## config.mk

```make
export PLATFORM = ihp-sg13g2
export DESIGN_NAME = hw_loop_ctrl
export DESIGN_NICKNAME = d
export VERILOG_FILES = /design/src/rtl/hw_loop_pkg.sv /design/src/rtl/hw_loop_stack.sv /design/src/rtl/hw_loop_ctrl.sv
export SDC_FILE = /design/constraint.sdc
export NUM_CORES = 1
export LEC_CHECK = 0
export BUFFER_PORTS_ARGS = -buffer_cell sg13g2_buf_4
export CORE_UTILIZATION = 40
export CTS_CLUSTER_DIAMETER = 120
export CTS_CLUSTER_SIZE = 4
export DETAILED_ROUTE_END_ITERATION = 10
export GPL_TIMING_DRIVEN = 0
export SETUP_SLACK_MARGIN = 0.5
export SYNTH_ARGS = -nofsm -noshare
export SYNTH_HDL_FRONTEND = slang
export SYNTH_SLANG_ARGS = --single-unit
```

## constraint.sdc

```tcl
create_clock -name clk -period 2.65 [get_ports clk]
set_input_delay 0.53 -clock clk [delete_from_list [all_inputs] [get_ports clk]]
set_output_delay 0.53 -clock clk [all_outputs]
set_load 0.01 [all_outputs]
```

## src/rtl/hw_loop_pkg.sv

```systemverilog
// Shared types, defaults and helpers for the hardware loop sequencer.
package hw_loop_pkg;

   localparam int PC_W_DEF  = 32;
   localparam int CNT_W_DEF = 8;
   localparam int DEPTH_DEF = 4;

   // One loop frame at the default widths; the stack builds the same layout
   // from its own parameters.
   typedef struct packed {
      logic [CNT_W_DEF-1:0] iter_left;
      logic [CNT_W_DEF-1:0] len;
      logic [CNT_W_DEF-1:0] len_left;
      logic [PC_W_DEF-1:0]  target;
      logic [PC_W_DEF-1:0]  ret;
   } frame_t;

   // Width needed to hold a frame count from 0 to d inclusive.
   function automatic int depth_w(input int d);
      return $clog2(d + 1);
   endfunction

endpackage

```

## src/rtl/hw_loop_stack.sv

```systemverilog
// LIFO of loop frames: push a new frame, pop the top, rewrite the top's
// counters, and expose the top frame combinationally.
module hw_loop_stack
   import hw_loop_pkg::*;
#(
   parameter int PC_W  = PC_W_DEF,
   parameter int CNT_W = CNT_W_DEF,
   parameter int DEPTH = DEPTH_DEF
) (
   input  logic                       clk,
   input  logic                       rst,
   input  logic                       clear,
   input  logic                       push,
   input  logic                       pop,
   input  logic                       wr_top,
   input  logic [CNT_W-1:0]           wr_iter,
   input  logic [CNT_W-1:0]           wr_len_left,
   input  logic [CNT_W-1:0]           push_iter,
   input  logic [CNT_W-1:0]           push_len,
   input  logic [PC_W-1:0]            push_target,
   input  logic [PC_W-1:0]            push_ret,
   output logic [CNT_W-1:0]           top_iter,
   output logic [CNT_W-1:0]           top_len,
   output logic [CNT_W-1:0]           top_len_left,
   output logic [PC_W-1:0]            top_target,
   output logic [PC_W-1:0]            top_ret,
   output logic                       full,
   output logic                       empty,
   output logic [depth_w(DEPTH)-1:0]  count
);

   localparam int DW = depth_w(DEPTH);

   typedef struct packed {
      logic [CNT_W-1:0] iter_left;
      logic [CNT_W-1:0] len;
      logic [CNT_W-1:0] len_left;
      logic [PC_W-1:0]  target;
      logic [PC_W-1:0]  ret;
   } slot_t;

   logic [DW-1:0] count_reg;
   slot_t         slot_rd [DEPTH];
   slot_t         top_slot;

   genvar gi;
   generate
      for (gi = 0; gi < DEPTH; gi++) begin : g_slot
         slot_t slot_reg;

         // Slot gi is written by a push landing on it, or rewritten while it is the top.
         always_ff @(posedge clk) begin
            if (push && count_reg == DW'(gi)) begin
               slot_reg <= '{push_iter, push_len, push_len, push_target, push_ret};
            end else if (wr_top && count_reg == DW'(gi + 1)) begin
               slot_reg.iter_left <= wr_iter;
               slot_reg.len_left  <= wr_len_left;
            end
         end

         assign slot_rd[gi] = slot_reg;
      end
   endgenerate

   // Occupancy: a push and a top rewrite may share a cycle; push never coincides with pop.
   always_ff @(posedge clk) begin
      if (rst || clear) begin
         count_reg <= '0;
      end else if (push) begin
         count_reg <= count_reg + DW'(1);
      end else if (pop) begin
         count_reg <= count_reg - DW'(1);
      end
   end

   // Select the top frame; reads as zero when the stack is empty.
   always_comb begin
      top_slot = '0;
      for (int i = 0; i < DEPTH; i++) begin
         if (count_reg == DW'(i + 1)) top_slot = slot_rd[i];
      end
   end

   assign top_iter     = top_slot.iter_left;
   assign top_len      = top_slot.len;
   assign top_len_left = top_slot.len_left;
   assign top_target   = top_slot.target;
   assign top_ret      = top_slot.ret;
   assign full         = (count_reg == DW'(DEPTH));
   assign empty        = (count_reg == '0);
   assign count        = count_reg;

endmodule

```

## src/rtl/hw_loop_ctrl.sv

```systemverilog
// Zero-overhead nested loop sequencer: overrides the core's next PC on loop
// entry, body wrap and loop exit, and records rejected loop starts.
module hw_loop_ctrl
   import hw_loop_pkg::*;
#(
   parameter int PC_W  = PC_W_DEF,
   parameter int CNT_W = CNT_W_DEF,
   parameter int DEPTH = DEPTH_DEF
) (
   input  logic                       clk,
   input  logic                       rst,
   input  logic                       step,
   input  logic                       start,
   input  logic [CNT_W-1:0]           start_iter,
   input  logic [CNT_W-1:0]           start_len,
   input  logic [PC_W-1:0]            start_target,
   input  logic [PC_W-1:0]            start_ret,
   input  logic                       abort,
   input  logic [PC_W-1:0]            pc_core,
   output logic [PC_W-1:0]            pc_next,
   output logic                       redirect,
   output logic                       active,
   output logic [depth_w(DEPTH)-1:0]  depth,
   output logic                       err_ovf,
   output logic                       err_nest
);

   logic             clear, push, pop, wr_top;
   logic [CNT_W-1:0] wr_iter, wr_len_left;
   logic [CNT_W-1:0] top_iter, top_len, top_len_left;
   logic [PC_W-1:0]  top_target, top_ret;
   logic             full, empty;
   logic             set_ovf, set_nest;
   logic             count_step;
   logic [PC_W-1:0]  eff_pc;
   logic             err_ovf_reg, err_nest_reg;

   hw_loop_stack #(.PC_W(PC_W), .CNT_W(CNT_W), .DEPTH(DEPTH)) u_stack (
      .clk          (clk),
      .rst          (rst),
      .clear        (clear),
      .push         (push),
      .pop          (pop),
      .wr_top       (wr_top),
      .wr_iter      (wr_iter),
      .wr_len_left  (wr_len_left),
      .push_iter    (start_iter),
      .push_len     (start_len),
      .push_target  (start_target),
      .push_ret     (start_ret),
      .top_iter     (top_iter),
      .top_len      (top_len),
      .top_len_left (top_len_left),
      .top_target   (top_target),
      .top_ret      (top_ret),
      .full         (full),
      .empty        (empty),
      .count        (depth)
   );

   // Next-PC decision: start handling first, then the top frame counts the instruction.
   always_comb begin
      pc_next     = pc_core;
      redirect    = 1'b0;
      clear       = 1'b0;
      push        = 1'b0;
      pop         = 1'b0;
      wr_top      = 1'b0;
      wr_iter     = top_iter;
      wr_len_left = top_len_left;
      set_ovf     = 1'b0;
      set_nest    = 1'b0;
      count_step  = 1'b0;
      eff_pc      = pc_core;
      if (rst) begin
         clear = 1'b0;
      end else if (abort) begin
         clear = 1'b1;
      end else if (step) begin
         count_step = 1'b1;
         if (start) begin
            if (start_iter == '0 || start_len == '0) begin
               // Empty loop: jump straight past it, counted as a plain instruction.
               eff_pc   = start_ret;
               redirect = 1'b1;
            end else if (full) begin
               set_ovf  = 1'b1;
               eff_pc   = start_ret;
               redirect = 1'b1;
            end else if (!empty && top_len_left == CNT_W'(1)) begin
               // A loop cannot start on the last instruction of its enclosing body.
               set_nest = 1'b1;
               eff_pc   = start_ret;
               redirect = 1'b1;
            end else begin
               count_step  = 1'b0;
               push        = 1'b1;
               wr_top      = !empty;
               wr_len_left = top_len_left - CNT_W'(1);
               pc_next     = start_target;
               redirect    = 1'b1;
            end
         end
         if (count_step) begin
            pc_next = eff_pc;
            if (!empty) begin
               if (top_len_left > CNT_W'(1)) begin
                  wr_top      = 1'b1;
                  wr_len_left = top_len_left - CNT_W'(1);
               end else if (top_iter > CNT_W'(1)) begin
                  wr_top      = 1'b1;
                  wr_iter     = top_iter - CNT_W'(1);
                  wr_len_left = top_len;
                  pc_next     = top_target;
                  redirect    = 1'b1;
               end else begin
                  pop      = 1'b1;
                  pc_next  = top_ret;
                  redirect = 1'b1;
               end
            end
         end
      end
   end

   // Sticky error flags, cleared only by reset.
   always_ff @(posedge clk) begin
      if (rst) begin
         err_ovf_reg  <= 1'b0;
         err_nest_reg <= 1'b0;
      end else begin
         if (set_ovf)  err_ovf_reg  <= 1'b1;
         if (set_nest) err_nest_reg <= 1'b1;
      end
   end

   assign err_ovf  = err_ovf_reg;
   assign err_nest = err_nest_reg;
   assign active   = !empty;

endmodule
```

==> impl_results.md, run 1 <==
* GRT Overall Usage at 0.137
* Via density per instance at around 6.9
* Worst VDD drop at 8.95 mV
* Fin crit period at 3.58 ns
* Root Driver: buf_16
* I/O pins at 156
* Initial antenna violation count at 0
* Mux share of post-synthesis cell area at 0.187
* Synth Area per Inst at slightly below 20 sq um
* Fin crit share at 1.35
* WL final at 116 mm
* Post-DRT Antenna Nets at 0
* # DRC at 0
* Actual slew at the worst max-slew pin at 0.370 ns
* Post-synthesis cell type count at 36
* Main combinational cell family by area after synthesis: multiplexers
* Reg2reg start: u_stack.count[2]$_SDFFE_PP0P_
* Post-layout util at 0.582
* Die Area at between 100000 and 150000 sq um
* Clock skew at 0.0134 ns
* Detailed placement HPWL at between 80 and 90 mm
* Setup TNS at -31.11 ns
* Power Density at 356 nW/um^2
* # port buffers at 75
* Slew Viols, Final at 0
* Die height at 329 um
* Share of cells above drive strength 1 at 0.208
* CTS Sinks at 357
* Switching Power at 3.05 mW
* Ys flop type: dfrbpq_1
* Synth Register Bits at 357
* Switching Share at 0.173
* Req. time, crit path at 2.83 ns
* # fillers at 4068
* Critical Path Max Stage Delay at between 0.15 and 0.2 ns
* CP Capture Type: register
* Global-route wire length before repair at 159 mm
* FP Rows at 77
* Mapped Cells at 1765
* CP Launch Type: register
* TritonCTS buffer count at 107
* RSZ-0062 raised after global routing: yes
* Worst-path maximum fanout at 5
* Synth top area cells: dfrbpq_1, mux2_1, a22oi_1, o21ai_1, buf_1
* Placer congestion estimate at 0.496
* Yosys warns at 1
* Synthesized-area fraction occupied by ao, oa, aoi and oai cells at 0.144
* Place WS at -1.72 ns
* Max reg flops at 352
* First drt pass iteration count at 5
* TritonCTS clock tree: built
* Max-fanout violation count at 1
* N_taps at 0
* Category of the most critical setup path: reg2reg
* Internal at 14.6 mW
* Sequential share of power at 0.454
* Share of the synthesized area in the top cell type at 0.507
* Max-cap violations at 0
* Combinational Power Share at 0.064
* Simple-Gate Fraction of Synth Area at 0.0767
* Largest net degree at the start of global routing at 17
* Final WS setup at -0.930 ns
* Final nets at around 2700
* Register area share after synthesis at 0.507
* Status: complete, but fails checks
* Core Box Area at 85400 sq um
* Grt ovf at 0
* Iter 0 DRT Violations at 1711
* Vias in the first global route at 17700
* Placed instance area at 39100 sq um
* Failing checks: fanout limit, setup timing
* Post-Syn Area at 34500 sq um
* Crit. Startpoint: u_stack.count[2]$_SDFFE_PP0P_
* Horiz. Die Dim at 329 um
* Clock-pin transition on the worst setup and hold timing paths at about 0.02 ns
* Via count at between 15000 and 20000
* Largest area contributor in the netlist: dfrbpq_1
* Slew headroom at 0.852
* Wire per inst at 44.4 um
* Cts hold-fix bufs at 0
* Worst skew pair latency at 0.34 ns
* Initial Util at 0.404
* Antenna cells at 0
* Clock Path Buffers at 3
* Area Overhead vs Synth at 44.1%
* CTS H-tree depth at 4
* Static Leakage at 2760 nW
* Hold Fails Final Rpt at 0
* Endpoints failing setup at 45
* Post-route cell area at 49700 sq um
* XOR/XNOR share of the synthesized area at 0.00379
* Clock power frac at 0.483
* CP most frequent cell: buf_1
* Worst min path class: reg2reg
* WP data arrival at 3.76 ns
* Slowest cell on the critical path: dfrbpq_2
* HP Start: u_stack.g_slot[0].slot_reg[75]$_DFFE_PP_
* Max Fclk at 0.279 GHz
cells in the mapped netlist (6+ instances only):
| master | instances |
|---|---|
| a21o_1 | 7 |
| a21oi_1 | 63 |
| a221oi_1 | 59 |
| a22oi_1 | 211 |
| and2_1 | 30 |
| and4_1 | 13 |
| buf_1 | 121 |
| buf_2 | 76 |
| buf_4 | 33 |
| buf_8 | 25 |
| dfrbpq_1 | 357 |
| inv_1 | 24 |
| mux2_1 | 356 |
| nand2_1 | 81 |
| nand3_1 | 21 |
| nand3b_1 | 6 |
| nand4_1 | 11 |
| nor2_1 | 43 |
| nor2b_1 | 25 |
| nor3_1 | 13 |
| nor4_1 | 6 |
| o21ai_1 | 124 |
| or2_1 | 18 |
final cells by class:
type | instances | area [sq um] | area share
buffer | 255 | 3750 | 0.0755
clock buffer | 118 | 5160 | 0.104
clock inverter | 2 | 12.7 | 0.000256
inverter | 25 | 140 | 0.00281
multi-input combinational | 1127 | 14300 | 0.288
sequential | 357 | 17500 | 0.352
tie | 357 | 2590 | 0.0521
timing repair buffer | 362 | 6230 | 0.125
logic make-up after synthesis:
family | after synthesis
compound gates | 467
flops | 357
mux | 356
simple gates | 295
buf+inv | 280
xor+xnor | 9
other cells | 1
layout by cell type, fill, tap and decap left out, types with 6 or more instances in the layout:
| cell | count |
|---|---|
| nand2_2 | 9 |
| inv_1 | 24 |
| nor3_1 | 9 |
| dfrbpq_1 | 354 |
| nor2b_1 | 24 |
| buf_8 | 117 |
| nand3b_1 | 6 |
| a21o_1 | 7 |
| and4_1 | 13 |
| nor2_1 | 42 |
| a21oi_1 | 54 |
| mux2_1 | 356 |
| a21oi_2 | 12 |
| buf_16 | 179 |
| a221oi_1 | 59 |
| nand3_1 | 21 |
| a22oi_1 | 211 |
| buf_2 | 72 |
| nor4_1 | 6 |
| buf_4 | 131 |
| buf_1 | 236 |
| or2_1 | 18 |
| nand4_1 | 11 |
| and2_1 | 30 |
| o21ai_1 | 124 |
| nand2_1 | 76 |
| tiehi | 357 |
per-stage QoR:
step | cells | power [mW] | hold WS, ns
after global placement | 2196 | 8.90 | 0.276
after global routing | 2603 | 18.0 | 0.299
after floorplan | 2121 | 8.61 | 0.262
final | 2603 | 17.7 | 0.282
after CTS | 2597 | 17.6 | 0.287
after detailed placement | 2327 | 8.97 | 0.281
critical path: cells and delay by family, from the launching register on:
family          cells  cell delay, ns
compound gates      4            0.48
flops               1            0.19
simple gates        4            0.32
buf+inv            34            2.43
layer usage:
metal | wire (um) | global-route usage
Metal4 | 14300 | 0.0317
Metal3 | 49700 | 0.213
Metal2 | 51200 | 0.315
Metal5 | 530 | 0.000128
power by group through the flow:
stage	Sequential (mW)	Clock [mW]	Combinational, mW
2_1_floorplan	8.00	0	0.608
3_3_place_gp	8.04	0	0.860
3_5_place_dp	8.06	0	0.912
4_1_cts	8.01	8.47	1.08
5_1_grt	8.04	8.75	1.20
6_report	8.02	8.53	1.13
final timing paths:
kind                                               to  slack (ns)  cells past startpoint
min          u_stack.g_slot[0].slot_reg[75]$_DFFE_PP_        0.28                      2
max          u_stack.g_slot[0].slot_reg[69]$_DFFE_PP_       -0.93                     42
max reg2reg  u_stack.g_slot[0].slot_reg[69]$_DFFE_PP_       -0.93                     42
min reg2reg  u_stack.g_slot[0].slot_reg[75]$_DFFE_PP_        0.28                      2
what timing repair did:
| action | in CTS | in global routing |
|---|---|---|
| pin swaps | 86 | 9 |
| setup buffers | 150 | 6 |
| resized for setup | 520 | 29 |
| endpoints found under the hold margin | 0 | 0 |
| endpoints found under the setup margin | 390 | 380 |
Power figures use the tool's default switching activity.
==> run 2, diff against run 1 <==
--- a/config.mk
+++ b/config.mk
@@ -6,11 +6,12 @@
 export NUM_CORES = 1
 export LEC_CHECK = 0
 export BUFFER_PORTS_ARGS = -buffer_cell sg13g2_buf_4
-export CORE_UTILIZATION = 40
+export CORE_UTILIZATION = 60
 export CTS_CLUSTER_DIAMETER = 120
 export CTS_CLUSTER_SIZE = 4
 export DETAILED_ROUTE_END_ITERATION = 10
 export GPL_TIMING_DRIVEN = 0
+export PLACE_DENSITY = 0.82
 export SETUP_SLACK_MARGIN = 0.5
 export SYNTH_ARGS = -nofsm -noshare
 export SYNTH_HDL_FRONTEND = slang
==> impl_results.md, run 2 (synthesis gave the netlist of run 1 again) <==
* Status: complete, but fails checks
* Failing checks: fanout limit, setup timing
* TritonCTS clock tree: built
* Max-fanout violation count at 1 (unchanged)
* Final nets at 2754 (+1.7%)
* CP most frequent cell: buf_1
* Largest net degree at the start of global routing at 17 (unchanged)
* Global-route wire length before repair at 184 mm (+15%)
* WP data arrival at 4.02 ns (+0.26 ns)
* RSZ-0062 raised after global routing: yes
* Iter 0 DRT Violations at 3543 (+110%)
* Final WS setup at -1.09 ns (-0.162 ns)
* Grt ovf at 0 (unchanged)
* Die Area at 75500 sq um (-30%)
* First drt pass iteration count at 6 (+1)
* Area Overhead vs Synth at 46.8%
* # DRC at 0 (unchanged)
* Post-DRT Antenna Nets at 0 (unchanged)
* Actual slew at the worst max-slew pin at 0.418 ns (+0.0478 ns)
* Clock-pin transition on the worst setup and hold timing paths at 0.02 ns (about the same)
* Horiz. Die Dim at 275 um (-16%)
* # fillers at 1180 (-71%)
* Placer congestion estimate at 0.521 (+5.1%)
* Initial antenna violation count at 0 (unchanged)
* Post-route cell area at 50600 sq um (+1.9%)
* Wire length on Metal2 at 56.2 mm (+9.9%)
* CP Launch Type: register
* Register Area at 17500 sq um (unchanged)
* Via density per instance at 8.47 (+23%)
* # port buffers at 75 (unchanged)
* Fin crit period at 3.74 ns (+0.162 ns)
* Clock skew at 0.00965 ns (-0.00375 ns)
* Post-layout util at 0.890 (+0.307)
* HP Start: rst
* GRT Overall Usage at 0.225 (+0.0880)
* Worst reg2reg setup slack at -1.09 ns (-0.16 ns)
* Share of cells above drive strength 1 at 0.222 (+0.0142)
* WL final at 152 mm (+31%)
* Slowest cell on the critical path: dfrbpq_2
* Die height at 275 um (-16%)
* Critical Path Max Stage Delay at 0.19 ns (about the same)
* Slew headroom at 0.833 (-0.0190)
* Antenna cells at 0 (unchanged)
* Category of the most critical setup path: reg2reg
* Worst VDD drop at 7.53 mV (-16%)
* Power Density at 358 nW/um^2 (+0.78%)
* Detailed placement HPWL at 79.9 mm (-6.1%)
* Reg2reg start: u_stack.count[1]$_SDFFE_PP0P_
* Slew Viols, Final at 0 (unchanged)
* Wire per inst at 57.2 um (+29%)
* Worst-path maximum fanout at 7 (+2)
* TritonCTS buffer count at 107 (unchanged)
* Static Leakage at 1070 nW (-61%)
* Initial Util at 0.606 (+0.202)
* Max reg flops at 352 (unchanged)
* Metal3 routed WL at 53.3 mm (+7.4%)
* I/O pins at 156 (unchanged)
* N_taps at 0 (unchanged)
* Placed instance area at 39100 sq um (unchanged)
* Vias in the first global route at 19400 (+9.8%)
* FP Rows at 63 (-18%)
* Fin crit share at 1.41 (+0.0611)
* Max Fclk at 0.267 GHz (-4.3%)
* CTS Sinks at 357 (unchanged)
* Most common cell after layout, fill and taps aside: tiehi
* Setup TNS at -40.83 ns (-9.72 ns)
* Root Driver: buf_8
* Metal4 wire length at 40.2 mm (+180%)
* Worst skew pair latency at 0.42 ns (+0.08 ns)
* Req. time, crit path at 2.93 ns (+0.10 ns)
* Most frequent cells in the layout: tiehi, mux2_1, dfrbpq_1, buf_1, a22oi_1
* Endpoints failing setup at 112 (+150%)
* Clock Path Buffers at 3 (unchanged)
* Crit. Startpoint: u_stack.count[1]$_SDFFE_PP0P_
* Cts hold-fix bufs at 0 (unchanged)
* Max-cap violations at 0 (unchanged)
* Worst min path class: in2reg
* Area of the multi-input gates at 14400 sq um (+0.71%)
* Via count at 22400 (+25%)
* Hold Fails Final Rpt at 0 (unchanged)
* CP Capture Type: register
* CTS H-tree depth at 4 (unchanged)
* Core Box Area at 56900 sq um (-33%)
==> run 2: area by class of cell <==
type,instances,share of cell area
Tie cell,357,0.0512
Timing Repair Buffer,407,0.138
Buffer,255,0.0765
Clock inverter,2,0.000251
Inverter,25,0.00276
Clock buffer,118,0.101
Multi-Input combinational cell,1127,0.285
Sequential cell,357,0.345
==> run 2: final timing paths <==
path | end | cells past startpoint
max reg2reg | u_stack.g_slot[2].slot_reg[86]$_DFFE_PP_ | 42
min reg2reg | u_stack.g_slot[0].slot_reg[76]$_DFFE_PP_ | 2
min | err_nest$_SDFFE_PP0P_ | 2
max | u_stack.g_slot[2].slot_reg[86]$_DFFE_PP_ | 42
==> run 2: metrics by stage <==
stage	hold WS [ns]	instances	power [mW]	setup slack, ns
3_5_place_dp	0.278	2327	8.96	-1.87
6_report	0.258	2648	18.2	-1.09
4_1_cts	0.232	2568	17.5	-0.543
5_1_grt	0.232	2648	18.3	-1.19
3_3_place_gp	0.273	2196	8.88	-0.279
2_1_floorplan	0.262	2121	8.61	0.421
==> run 2: power by group <==
part | total (mW) | internal, mW | switching [mW]
logic | 1.32 | 0.604 | 0.719
registers | 8.10 | 7.86 | 0.234
clock network | 8.73 | 6.16 | 2.57
total | 18.2 | 14.6 | 3.52
==> run 2: what timing repair did <==
item	CTS	global route
setup endpoints to repair	390	369
resized for setup	501	134
setup buffers	121	80
hold endpoints to repair	0	0
pin swaps	107	84
==> run 2: metal layers <==
metal,part of all wire,up-vias,global-route usage
Metal4,0.27,366,0.132
Metal1,-,8151,-
Metal2,0.37,10600,0.515
Metal5,0.012,-,0.000950
Metal3,0.35,3370,0.290
==> run 2: critical path, delay by kind of cell, from the launching register on <==
family / cells / cell delay, ns
flip-flops: 1 / 0.19
AND/OR/NAND/NOR: 2 / 0.23
XOR/XNOR: 1 / 0.11
AO/OA/AOI/OAI: 2 / 0.29
multiplexers: 1 / 0.16
buffers and inverters: 36 / 2.63
==> run 3, diff against run 2 <==
--- a/config.mk
+++ b/config.mk
@@ -5,13 +5,15 @@
 export SDC_FILE = /design/constraint.sdc
 export NUM_CORES = 1
 export LEC_CHECK = 0
+export ABC_AREA = 1
 export BUFFER_PORTS_ARGS = -buffer_cell sg13g2_buf_4
+export CAP_MARGIN = 20
 export CORE_UTILIZATION = 60
 export CTS_CLUSTER_DIAMETER = 120
 export CTS_CLUSTER_SIZE = 4
 export DETAILED_ROUTE_END_ITERATION = 10
 export GPL_TIMING_DRIVEN = 0
-export PLACE_DENSITY = 0.82
+export PLACE_DENSITY = 0.83
 export SETUP_SLACK_MARGIN = 0.5
 export SYNTH_ARGS = -nofsm -noshare
 export SYNTH_HDL_FRONTEND = slang
==> impl_results.md, run 3 <==
* Status: complete, but fails checks
* Failing checks: fanout limit, setup timing
* Clock skew at 0.0158 ns (+0.00617 ns)
* Wire per inst at 48.1 um (-16%)
* Metal4 wire length at 44.4 mm (+10%)
* FP Rows at 62 (-1.6%)
* Area of the multi-input gates at 13800 sq um (-4.4%)
* Root Driver: buf_8
* Via count at 25900 (+15%)
* Core Box Area at 55100 sq um (-3.2%)
* GRT Overall Usage at 0.229 (+0.00411)
* Worst reg2reg setup slack at -1.86 ns (-0.77 ns)
* Worst skew pair latency at 0.41 ns (about the same)
* Die height at 271 um (-1.4%)
* # DRC at 0 (unchanged)
* Power Density at 355 nW/um^2 (-0.92%)
* Via density per instance at 7.90 (-6.8%)
* Max-cap violations at 0 (unchanged)
* Metal3 routed WL at 51.9 mm (-2.7%)
* Share of cells above drive strength 1 at 0.253 (+0.0306)
* Most common cell after layout, fill and taps aside: tiehi
* Critical Path Max Stage Delay at 0.20 ns (about the same)
* Synth top area cells: dfrbpq_1, nand2_1, a22oi_1, a21oi_1, o21ai_1
* Max reg flops at 352 (unchanged)
* Register area share after synthesis at 0.524 (+0.0172)
* Fin crit share at 1.70 (+0.290)
* Worst min path class: in2reg
* CP Capture Type: register
* Placed instance area at 39200 sq um (+0.20%)
* # fillers at 1090 (-7.6%)
* Die Area at 73300 sq um (-2.9%)
* Most frequent cell after synthesis: nand2_1
* Hold slack at 0.264 ns (+0.00648 ns)
* Initial antenna violation count at 0 (unchanged)
* Worst VDD drop at 11.8 mV (+57%)
* Mapped Cells at 2172 (+23%)
* Iter 0 DRT Violations at 4369 (+23%)
* Post-Syn Area at 33400 sq um (-3.3%)
* CTS H-tree depth at 4 (unchanged)
* Hold Fails Final Rpt at 0 (unchanged)
* Synth Area per Inst at 15.4 sq um (-21%)
* Horiz. Die Dim at 271 um (-1.4%)
* Endpoints failing setup at 388 (+250%)
* Static Leakage at 902 nW (-16%)
* Slew headroom at 0.829 (-0.00468)
* CTS Sinks at 357 (unchanged)
* Max Fclk at 0.222 GHz (-17%)
* N_taps at 0 (unchanged)
* Final WS setup at -1.86 ns (-0.769 ns)
* Hold path depth at 2 (unchanged)
* Placer congestion estimate at 0.594 (+14%)
* Global-route wire length before repair at 185 mm (+0.88%)
* R2R Path End: u_stack.g_slot[0].slot_reg[71]$_DFFE_PP_
* DP Cell Count at 2813 (+21%)
* Ys flop type: dfrbpq_1
* Most frequent cells in the layout: tiehi, dfrbpq_1, nand2_1, buf_1, o21ai_1
* Slowest cell on the critical path: dfrbpq_2
* Area Overhead vs Synth at 53.6%
* Final nets at 3379 (+23%)
* Hold Crit Endpoint: err_nest$_SDFFE_PP0P_
* Antenna cells at 0 (unchanged)
* TritonCTS clock tree: built
* RSZ-0062 raised after global routing: yes
* Actual slew at the worst max-slew pin at 0.430 ns (+0.0117 ns)
* Post-DRT Antenna Nets at 0 (unchanged)
* Largest net degree at the start of global routing at 17 (unchanged)
* Slew Viols, Final at 0 (unchanged)
* Cts hold-fix bufs at 0 (unchanged)
* Share of the synthesized area in the top cell type at 0.524 (+0.0172)
* Vias in the first global route at 21800 (+12%)
* # port buffers at 139 (+85%)
* Post-route cell area at 51200 sq um (+1.2%)
* Fin crit period at 4.51 ns (+0.769 ns)
* Total power at 18.2 mW (+0.24%)
* WL final at 158 mm (+4.0%)
* Register Area at 17500 sq um (unchanged)
* Reg2Reg Depth at 49 (+17%)
* Reg2reg start: u_stack.count[1]$_SDFFE_PP0P_
* Worst-path maximum fanout at 5 (-2)
* CP Launch Type: register
* HP Start: rst
* First drt pass iteration count at 6 (unchanged)
* I/O pins at 156 (unchanged)
* Req. time, crit path at 2.93 ns (about the same)
* TritonCTS buffer count at 107 (unchanged)
* Non-Filler Instances at 3276 (+24%)
* Clock-pin transition on the worst setup and hold timing paths at 0.02 ns (about the same)
* Initial Util at 0.605 (-0.000750)
* Detailed placement HPWL at 76.3 mm (-4.5%)
* Synth cell count leaders: nand2_1, dfrbpq_1, a21oi_1
* Category of the most critical setup path: reg2reg
* Grt ovf at 0 (unchanged)
* Yosys warns at 1 (unchanged)
* Max-fanout violation count at 1 (unchanged)
* Synth Register Bits at 357 (unchanged)
* Largest area contributor in the netlist: dfrbpq_1
* CP most frequent cell: buf_1
* WP data arrival at 4.79 ns (+0.77 ns)
* Post-synthesis cell type count at 33 (-8.3%)
* Clock Path Buffers at 3 (unchanged)
* Wire length on Metal2 at 58.3 mm (+3.6%)
run 3: cell types whose count changed after synthesis, moves of 83 or more:
| cell | change |
|---|---|
| nor2_1 | +162 |
| mux2_1 | -349 |
| o21ai_1 | +83 |
| nand2_1 | +351 |
| a21oi_1 | +174 |
| inv_1 | +95 |
run 3: area by class of cell:
cell class                      count  area share
Sequential cell                   357       0.341
Multi-Input combinational cell   1503       0.269
Timing Repair Buffer              625       0.167
Clock buffer                      121       0.101
Buffer                            182      0.0551
Tie cell                          357      0.0506
Inverter                          129      0.0155
Clock inverter                      2    0.000248
run 3: repair_timing:
action | in CTS | in global routing
gates resized for setup | 348 | 307
setup buffers | 244 | 96
endpoints found under the setup margin | 389 | 388
endpoints found under the hold margin | 0 | 0
pin swaps | 70 | 110
run 3: per-stage QoR:
step                worst slack [ns]  utilization  setup TNS, ns
floorplan                      0.345            -              0
global placement              -0.451        0.692         -10.73
detailed placement             -1.51        0.711        -208.39
CTS                           -0.745        0.881         -58.30
global route                   -1.80        0.930        -281.09
finish                         -1.86        0.930        -274.82
run 3: cells by family (layout without fill, tap and decap cells):
kind of cell              Yosys count  after routing  share of synthesized area
DFF                               357            357                      0.524
xor gates and xnor gates            7              7                    0.00305
AOI/OAI and AO/OA                 652            652                      0.189
muxes                               7              7                    0.00381
and+or+nand+nor                   837            837                      0.197
buffers and inverters             311           1059                     0.0822
other                               1            357                   0.000218
run 3: layer usage:
layer | vias up | track usage | part of all wire
Metal4 | 634 | 0.130 | 0.28
Metal5 | - | 0.00123 | 0.020
Metal2 | 11700 | 0.539 | 0.37
Metal3 | 4061 | 0.287 | 0.33
Metal1 | 9485 | - | -
run 3: how the worst max path moves through the flow:
stage	cells after the start	end	startpoint
after floorplan	21	pc_next[16]	u_stack.count[1]$_SDFFE_PP0P_
after global placement	15	pc_next[29]	start_iter[6]
after detailed placement	27	pc_next[29]	u_stack.count[1]$_SDFFE_PP0P_
after CTS	49	u_stack.g_slot[3].slot_reg[71]$_DFFE_PP_	u_stack.count[1]$_SDFFE_PP0P_
after global routing	49	u_stack.g_slot[0].slot_reg[71]$_DFFE_PP_	u_stack.count[1]$_SDFFE_PP0P_
final	49	u_stack.g_slot[0].slot_reg[71]$_DFFE_PP_	u_stack.count[1]$_SDFFE_PP0P_
run 3: power by group:
group | internal [mW] | switching (mW)
registers | 7.82 | 0.217
clock network | 6.18 | 2.62
logic | 0.551 | 0.813
total | 14.6 | 3.65
run 3: critical path, delay by kind of cell (launching register included):
kind / cells / cell delay, ns
buffers and inverters: 36 / 2.77
AND/OR/NAND/NOR: 11 / 1.19
flip-flops: 1 / 0.20
AO/OA/AOI/OAI: 2 / 0.20
